$ cat config.mk
export PLATFORM = asap7
export DESIGN_NAME = apb_req_arbiter
export DESIGN_NICKNAME = d
export VERILOG_FILES = /design/src/rtl/apb_req_arbiter.sv
export SDC_FILE = /design/constraint.sdc
export NUM_CORES = 1
export LEC_CHECK = 0
export ABC_AREA = 1
export BUFFER_PORTS_ARGS = -buffer_cell BUFx4_ASAP7_75t_R
export CORE_UTILIZATION = 46
export CORNER = WC
export DETAILED_ROUTE_END_ITERATION = 10
export HOLD_SLACK_MARGIN = 10.0
export PLACE_DENSITY = 0.72
export SETUP_SLACK_MARGIN = 50.0
export SLEW_MARGIN = 20
export SYNTH_ARGS = -nofsm -noshare
export SYNTH_HDL_FRONTEND = slang
export SYNTH_SLANG_ARGS = --single-unit
$ cat constraint.sdc
# times in ps, capacitances in fF
create_clock -name PCLK -period 1020 [get_ports PCLK]
set_input_delay 102 -clock PCLK [delete_from_list [all_inputs] [get_ports PCLK]]
set_output_delay 102 -clock PCLK [all_outputs]
set_load 2 [all_outputs]
$ cat src/rtl/apb_req_arbiter.sv
// apb_req_arbiter
//   Round-robin arbiter/sequencer sharing one APB master command port among
//   REQ_NUM requesters. The winning requester's command is latched onto m_*,
//   m_transfer is held until the master reports completion (m_done) or the
//   watchdog expires, then a one-cycle ack returns read data and error status.
//
// Ports
//   PCLK, PRESETn  : clock, synchronous active-low reset
//   req/req_wr     : per-requester request level and direction (1=write)
//   req_addr/wdata/sel : packed per-requester command fields
//   gnt            : one-hot owner while BUSY/DONE
//   ack            : one-hot completion pulse to owner
//   rsp_rdata/err  : response, valid with ack, held until next completion
//   m_transfer/m_rw/m_addr/m_wdata/m_sel : command to APB master
//   m_done/m_rdata/m_err : completion from APB master
module apb_req_arbiter #(
   parameter int unsigned ADDR_WIDTH = 8,
   parameter int unsigned DATA_WIDTH = 8,
   parameter int unsigned REQ_NUM    = 4,
   parameter int unsigned SEL_WIDTH  = 1,
   parameter int unsigned TIMEOUT    = 16,
   parameter int unsigned CNT_WIDTH  = 8
) (
   input  logic                            PCLK,
   input  logic                            PRESETn,
   input  logic [REQ_NUM-1:0]              req,
   input  logic [REQ_NUM-1:0]              req_wr,
   input  logic [REQ_NUM*ADDR_WIDTH-1:0]   req_addr,
   input  logic [REQ_NUM*DATA_WIDTH-1:0]   req_wdata,
   input  logic [REQ_NUM*SEL_WIDTH-1:0]    req_sel,
   output logic [REQ_NUM-1:0]              gnt,
   output logic [REQ_NUM-1:0]              ack,
   output logic [DATA_WIDTH-1:0]           rsp_rdata,
   output logic                            rsp_err,
   output logic                            m_transfer,
   output logic                            m_rw,
   output logic [ADDR_WIDTH-1:0]           m_addr,
   output logic [DATA_WIDTH-1:0]           m_wdata,
   output logic [SEL_WIDTH-1:0]            m_sel,
   input  logic                            m_done,
   input  logic [DATA_WIDTH-1:0]           m_rdata,
   input  logic                            m_err
);

   localparam int unsigned IdxW = (REQ_NUM > 1) ? $clog2(REQ_NUM) : 1;

   typedef enum logic [1:0] {StIdle, StBusy, StDone} state_e;

   state_e                  state_q;
   logic [IdxW-1:0]         last_q;
   logic [CNT_WIDTH-1:0]    wd_q;
   logic [REQ_NUM-1:0]      gnt_q;
   logic [REQ_NUM-1:0]      ack_q;
   logic [DATA_WIDTH-1:0]   rdata_q;
   logic                    err_q;
   logic                    transfer_q;
   logic                    rw_q;
   logic [ADDR_WIDTH-1:0]   addr_q;
   logic [DATA_WIDTH-1:0]   wdata_q;
   logic [SEL_WIDTH-1:0]    sel_q;

   // Winner selection
   int unsigned             scan_pos;
   int unsigned             win_pos;
   logic                    win_found;
   logic [REQ_NUM-1:0]      win_oh;
   logic                    win_wr;
   logic [ADDR_WIDTH-1:0]   win_addr;
   logic [DATA_WIDTH-1:0]   win_wdata;
   logic [SEL_WIDTH-1:0]    win_sel;
   logic                    wd_expired;

   // Scan last+1, last+2, ... modulo REQ_NUM; the first set bit wins. Inner loops compare
   // against constant indices so every select stays a static slice.
   always_comb begin
      scan_pos  = 0;
      win_pos   = 0;
      win_found = 1'b0;
      for (int unsigned k = 1; k <= REQ_NUM; k++) begin
         scan_pos = (32'(last_q) + k) % REQ_NUM;
         for (int unsigned j = 0; j < REQ_NUM; j++) begin
            if (!win_found && (j == scan_pos) && req[j]) begin
               win_found = 1'b1;
               win_pos   = j;
            end
         end
      end

      win_oh    = '0;
      win_wr    = 1'b0;
      win_addr  = '0;
      win_wdata = '0;
      win_sel   = '0;
      for (int unsigned j = 0; j < REQ_NUM; j++) begin
         if (j == win_pos) begin
            win_oh[j] = 1'b1;
            win_wr    = req_wr[j];
            win_addr  = req_addr[j*ADDR_WIDTH +: ADDR_WIDTH];
            win_wdata = req_wdata[j*DATA_WIDTH +: DATA_WIDTH];
            win_sel   = req_sel[j*SEL_WIDTH +: SEL_WIDTH];
         end
      end
   end

   assign wd_expired = (TIMEOUT != 0) && (wd_q == CNT_WIDTH'(TIMEOUT - 1));

   always_ff @(posedge PCLK) begin
      if (!PRESETn) begin
         state_q    <= StIdle;
         last_q     <= IdxW'(REQ_NUM - 1);
         wd_q       <= '0;
         gnt_q      <= '0;
         ack_q      <= '0;
         rdata_q    <= '0;
         err_q      <= 1'b0;
         transfer_q <= 1'b0;
         rw_q       <= 1'b0;
         addr_q     <= '0;
         wdata_q    <= '0;
         sel_q      <= '0;
      end else begin
         unique case (state_q)
            StIdle: begin
               if (win_found) begin
                  rw_q       <= win_wr;
                  addr_q     <= win_addr;
                  wdata_q    <= win_wdata;
                  sel_q      <= win_sel;
                  gnt_q      <= win_oh;
                  transfer_q <= 1'b1;
                  last_q     <= IdxW'(win_pos);
                  wd_q       <= '0;
                  state_q    <= StBusy;
               end
            end
            StBusy: begin
               // Completion wins over a watchdog expiry in the same cycle.
               if (m_done) begin
                  rdata_q    <= rw_q ? '0 : m_rdata;
                  err_q      <= m_err;
                  ack_q      <= gnt_q;
                  transfer_q <= 1'b0;
                  state_q    <= StDone;
               end else if (wd_expired) begin
                  rdata_q    <= '0;
                  err_q      <= 1'b1;
                  ack_q      <= gnt_q;
                  transfer_q <= 1'b0;
                  state_q    <= StDone;
               end else begin
                  wd_q <= wd_q + 1'b1;
               end
            end
            StDone: begin
               ack_q   <= '0;
               gnt_q   <= '0;
               state_q <= StIdle;
            end
            default: begin
               state_q <= StIdle;
            end
         endcase
      end
   end

   assign gnt        = gnt_q;
   assign ack        = ack_q;
   assign rsp_rdata  = rdata_q;
   assign rsp_err    = err_q;
   assign m_transfer = transfer_q;
   assign m_rw       = rw_q;
   assign m_addr     = addr_q;
   assign m_wdata    = wdata_q;
   assign m_sel      = sel_q;

endmodule

==> flow_metrics.tcl, run 1 <==
set metrics [dict create \
    cts_buffers 5 \
    clk_latency_ps 87 \
    leakagePower_nw 794.8 \
    detail-route-antenna-nets 0 \
    crit_slowest_cell "DFFHQNx1" \
    critical_path.max_stage_delay_ps 154 \
    slew_viol_final 0 \
    viasPerCell 6.252 \
    utilization_pct 57.60 \
    cts.hold.buffers_added 0 \
    cts_resized 0 \
    synth_cell_types 31 \
    yosys.area_share.xor_xnor_pct 0.3074 \
    clk_pin_slew_ps 47 \
    post-place-ws_ps 245.3 \
    die_area_sq_um 172.2 \
    hold_path.class "input port to flip-flop" \
    synthCells 470 \
    antennaDiodeCount 0 \
    power_density_nw_per_um2 3491 \
    yosysMostFrequentCell "INVx1" \
    ys_ff_latch 48 \
    synth_warnings 1 \
    ir_drop_uv 1720 \
    end_kind "flip-flop" \
    yosysTopAreaCell "DFFHQNx1" \
    min_period_over_period_pct 77.06 \
    synth.area.top_cells "DFFHQNx1 (25%), NAND3x1 (14%), NOR3x1 (9.3%), INVx1 (6.9%), AOI21x1 (6.8%)" \
    clock_sinks 48 \
    finalNetCount 655 \
    grt_overflow 0 \
    cp.required_ps 1085 \
    final.setup.worst_slack_ps 234.0 \
    tightest_slew_ps 229.2 \
    final_hold_viol_count 0 \
    numPortBuffers 123 \
    synthArstFlopShare_pct 0 \
    wl_microns 1143 \
    fin_tns_setup_ps 0 \
    finalInstanceArea_sq_um 68.86 \
    place_congestion 0.5403 \
    synth-adder-area-share_pct 0 \
    finalSetupViolCount 0 \
    hpwl_microns 935.9 \
    grt_usage_pct 8.178 \
    postCtsSetupRepairBufs 0 \
    synth_simple_gate_area_share_pct 41.80 \
    area_delta_synth_final_pct 20.98 \
    synth_comb_area_leader "simple AND/OR/NAND/NOR gates" \
    path_cells "INVx3 -> NAND2x1 -> OAI21x1 -> NOR3x1 -> NAND2x2 -> NAND3x2 -> NOR2x2 -> NAND2x1 -> NAND2x1 -> NOR2x2 -> BUFx2 -> NAND3x1 -> NAND2x1 -> NOR2x1 -> AOI21x1" \
    fmax_mhz 1272 \
    drc_errors 0 \
    synth_top_area_share_pct 24.59 \
    grt_pass1_vias 4163 \
    crit_fanout 23 \
    slew_headroom_pct 28.37 \
    worst_setup_path_start_kind "flip-flop" \
    netlist_area_sq_um 56.92 \
    rsz0062_at_grt "no" \
    cts_tree "done" \
    cp.arrival_ps 851 \
    initial_core_util_pct 47.61 \
    grt_max_degree 35 \
    synth_common_cells "INVx1 (90), NAND3x1 (49), DFFHQNx1 (48)" \
    post_drt_wl_per_cell_microns 1.764 \
    io_pins 124 \
    status "completed" \
    drive_gt1_share_pct 32.04 \
    coreArea_sq_um 119.6 \
    place_inst 640 \
    drv_cap 0 \
    yosysSeqAreaShare_pct 24.59 \
    skew_ps 7.590 \
    vias 4051 \
    clockBufferDepth 2 \
    synth_compound_area_share_pct 17.73 \
    rows 40 \
    h-tree-depth 2 \
    fin_cells 648 \
    crit_type "flip-flop to flip-flop" \
    crit_top_cell "NAND2x1" \
    post-route-min-period_ps 786.0 \
    grt_pass1_wl_microns 1881 \
    die_x_microns 13.12 \
    synth_fp_nets 558 \
    synth_ff_type "DFFHQNx1" \
    avgSynthCellArea_sq_um 0.1211 \
    dieHeight_microns 13.12 \
    cts_root_buf "BUFx4" \
    drtIter0Drc 70 \
    first_pass_iters 2 \
    dpl_cell_area_sq_um 67.72 \
]
## layout by cell type (no fill, tap or decap), drive strengths merged
master	instances
BUF	134
INV	98
NAND3	50
DFFHQN	48
NOR2	46
NAND2	36
NOR3	33
AOI21	33
AO21	28
AO32	14
AND2	13
OA21	12
AND3	10
OAI21	4
OR3	2
AOI211	2
OR4	1
OA211	1
OR2	1
AND4	1
XOR2	1
## metal layers
layer | routed length (microns) | part of all wire (%) | up-vias | global-route usage, %
M4 | 94 | 8.2 | 66 | 2.260
M6 | 0 | 0 | 0 | 0
M1 | - | - | 1690 | -
M3 | 533 | 47 | 237 | 16.11
M2 | 440 | 38 | 2058 | 17.71
M7 | 0 | 0 | - | 0
M5 | 74 | 6.5 | 0 | 3.844
## state kept, by name, indices dropped and copies added (netlist names), 2 cells and up
signal	flops
m_wdata	8
last_q	2
wd_q	8
ack	4
m_addr	8
rsp_rdata	8
gnt	4
state_q	2
## kinds of logic (layout without fill, tap and decap cells)
group,after synthesis,after routing
flip-flops,48,48
buffers and inverters,134,232
XOR/XNOR,1,1
AND/OR/NAND/NOR,193,193
AO/OA/AOI/OAI,94,94
## area by class of cell
type | instances | area (sq um)
Sequential cell | 48 | 14.00
Clock inverter | 2 | 0.1895
Timing Repair Buffer | 128 | 12.95
Fill cell | 648 | 50.69
Multi-Input combinational cell | 288 | 34.06
Clock buffer | 6 | 0.9477
Inverter | 96 | 4.389
Tap cell | 80 | 2.333
## where the power goes
part / internal [W] / switching [W] / leakage, nW / total [W]
Clock: 0.0000156 / 0.0000157 / 21.3 / 0.0000313
Combinational: 0.0000562 / 0.0000893 / 643 / 0.000146
Sequential: 0.0000571 / 0.00000560 / 130 / 0.0000628
## critical path, delay by kind of cell, from the launching register on
family / cells / cell delay, ps
AOI/OAI and AO/OA: 2 / 50
DFF: 1 / 154
and+or+nand+nor: 11 / 418
buffers and inverters: 2 / 136
## per-stage QoR
stage	hold slack (ps)	total power (W)
6_report	55.81	0.0002404
5_1_grt	50.56	0.0002501
4_1_cts	55.42	0.0002420
3_5_place_dp	94.10	0.0002121
3_3_place_gp	93.18	0.0002108
2_1_floorplan	92.20	0.0002019
## final timing paths
check                    start           end  slack, ps  cells after the start
setup / recovery     last_q[1]     m_addr[2]        234                     15
hold / removal    req_wdata[5]    m_wdata[5]         56                      3
setup reg to reg     last_q[1]     m_addr[2]        234                     15
hold reg to reg   rsp_rdata[5]  rsp_rdata[5]         93                      2
(Power assumes the default switching activity.)
==> inputs of run 2 (changes only) <==
--- a/config.mk
+++ b/config.mk
@@ -11,7 +11,7 @@
 export CORNER = WC
 export DETAILED_ROUTE_END_ITERATION = 10
 export HOLD_SLACK_MARGIN = 10.0
-export PLACE_DENSITY = 0.72
+export PLACE_DENSITY = 0.75
 export SETUP_SLACK_MARGIN = 50.0
 export SLEW_MARGIN = 20
 export SYNTH_ARGS = -nofsm -noshare
==> constraint.sdc (replaced) <==
# times in ps, capacitances in fF
create_clock -name PCLK -period 670 [get_ports PCLK]
set_input_delay 67 -clock PCLK [delete_from_list [all_inputs] [get_ports PCLK]]
set_output_delay 67 -clock PCLK [all_outputs]
set_load 2 [all_outputs]
==> flow_metrics.tcl, run 2 (synthesis results as in run 1) <==
set metrics [dict create \
    status "completed" \
    slew_headroom_pct 34.74 \
    hpwl_microns 942.2 \
    crit_fanout 23 \
    worst_setup_path_start_kind "flip-flop" \
    path_cells "INVx5 -> NAND2x2 -> INVx3 -> AOI21x1 -> NAND3x1 -> NOR2x2 -> NAND3x2 -> NOR2x2 -> NOR2x2 -> OAI21x1 -> BUFx10 -> NOR3x1 -> NOR3x1 -> AOI21x1" \
    power_density_nw_per_um2 5461 \
    critical_path.max_stage_delay_ps 136 \
    initial_core_util_pct 47.61 \
    skew_ps 7.624 \
    grt_overflow 0 \
    ir_drop_uv 2757 \
    cp.required_ps 734 \
    clockBufferDepth 2 \
    layout_common_cells "BUFx4 (128), INVx1 (89), NAND3x1 (49)" \
    critPathLaunch "last_q[0]" \
    slew_viol_final 0 \
    area_delta_synth_final_pct 25.31 \
    final_hold_viol_count 0 \
    h-tree-depth 2 \
    drive_gt1_share_pct 34.92 \
    detail-route-antenna-nets 0 \
    clock_sinks 48 \
    grt_usage_pct 8.275 \
    fin_tns_setup_ps 0 \
    coreArea_sq_um 119.6 \
    finalSetupViolCount 0 \
    cts_buffers 5 \
    vias 4217 \
    wl_m4_microns 86 \
    final_common_cell "BUFx4" \
    rsz0062_at_grt "yes" \
    viasPerCell 6.322 \
    drc_errors 0 \
    leakagePower_nw 844.4 \
    drv_cap 0 \
    place_inst 646 \
    utilization_pct 59.66 \
    cts_tree "done" \
    numPortBuffers 123 \
    wl_m3_microns 561 \
    end_kind "flip-flop" \
    cp.arrival_ps 685 \
    wl_microns 1184 \
    crit_type "flip-flop to flip-flop" \
    clk_pin_slew_ps 47 \
    die_x_microns 13.12 \
    post_drt_wl_per_cell_microns 1.775 \
    r2r-start "last_q[0]" \
    hold_path.class "input port to flip-flop" \
    io_pins 124 \
    drtIter0Drc 55 \
    tightest_slew_ps 208.8 \
    cts_root_buf "BUFx4" \
    place_congestion 0.5535 \
    fmax_mhz 1609 \
    crit_top_cell "NOR2x2" \
    total_power_w 0.0003895 \
    finalNetCount 674 \
    drt-m2-wl_microns 473 \
    hold_path_startpoint "req_wr[0]" \
    grt_pass1_vias 4016 \
    cts.hold.buffers_added 0 \
    crit_slowest_cell "DFFHQNx2" \
    crit_family "simple AND/OR/NAND/NOR gates" \
    rows 40 \
    post-route-min-period_ps 621.4 \
    first_pass_iters 3 \
    fillers 611 \
    min_period_over_period_pct 92.75 \
    die_area_sq_um 172.2 \
    dieHeight_microns 13.12 \
    grt_pass1_wl_microns 1910 \
    critPathBufInv 3 \
    antennaDiodeCount 0 \
    grt_max_degree 29 \
    clk_latency_ps 87 \
    fin_cells 667 \
]
## run 2: layout make-up
class | count | area, sq um | share of cell area (%)
flip-flops and latches | 48 | 14.01 | 19.64
inverters | 96 | 4.403 | 6.173
clock inverters | 2 | 0.1895 | 0.2657
repair buffers | 147 | 15.27 | 21.40
clock buffers | 6 | 0.9477 | 1.329
well taps | 80 | 2.333 | 3.271
multi-input cells | 288 | 34.18 | 47.91
## run 2: stage by stage
stage / worst slack, ps / instance area, sq um / hold slack (ps)
5_1_grt: 26.05 / 71.33 / 14.54
3_5_place_dp: 34.95 / 68.41 / 94.46
3_3_place_gp: 49.87 / 68.41 / 93.02
6_report: 48.59 / 71.33 / 20.59
4_1_cts: 50.05 / 69.95 / 20.50
2_1_floorplan: 108.7 / 56.92 / 80.75
## run 2: timing repair
action                                  in CTS  in global routing
endpoints found under the setup margin      21                 26
setup buffers                                4                  8
gates cloned                                 0                  1
pin swaps                                    1                  5
gates resized for setup                      4                 17
hold endpoints to repair                     0                  0
## run 2: metal layers
layer  vias up  GRT usage [%]  share of wire, %
M1        1728              -                 -
M6           0              0                 0
M2        2191          19.21                40
M5           0          3.308               5.2
M4          63          1.944               7.3
M7           -              0                 0
M3         235          15.92                47
## run 2: final timing paths
path / slack [ps] / cells past startpoint / end
max reg2reg: 49 / 14 / m_wdata[3]
min: 21 / 3 / m_rw
min reg2reg: 94 / 2 / rsp_rdata[2]
max: 49 / 14 / m_wdata[3]
## run 2: where the power goes
group,switching [W],total [W],internal [W]
Clock,0.0000243,0.0000481,0.0000238
Combinational,0.000144,0.000247,0.000103
Sequential,0.00000732,0.0000945,0.0000870
## run 2: worst min-delay path, delay by kind of cell
kind | cells | cell delay, ps
AO/OA/AOI/OAI | 2 | 33
buffers and inverters | 1 | 35
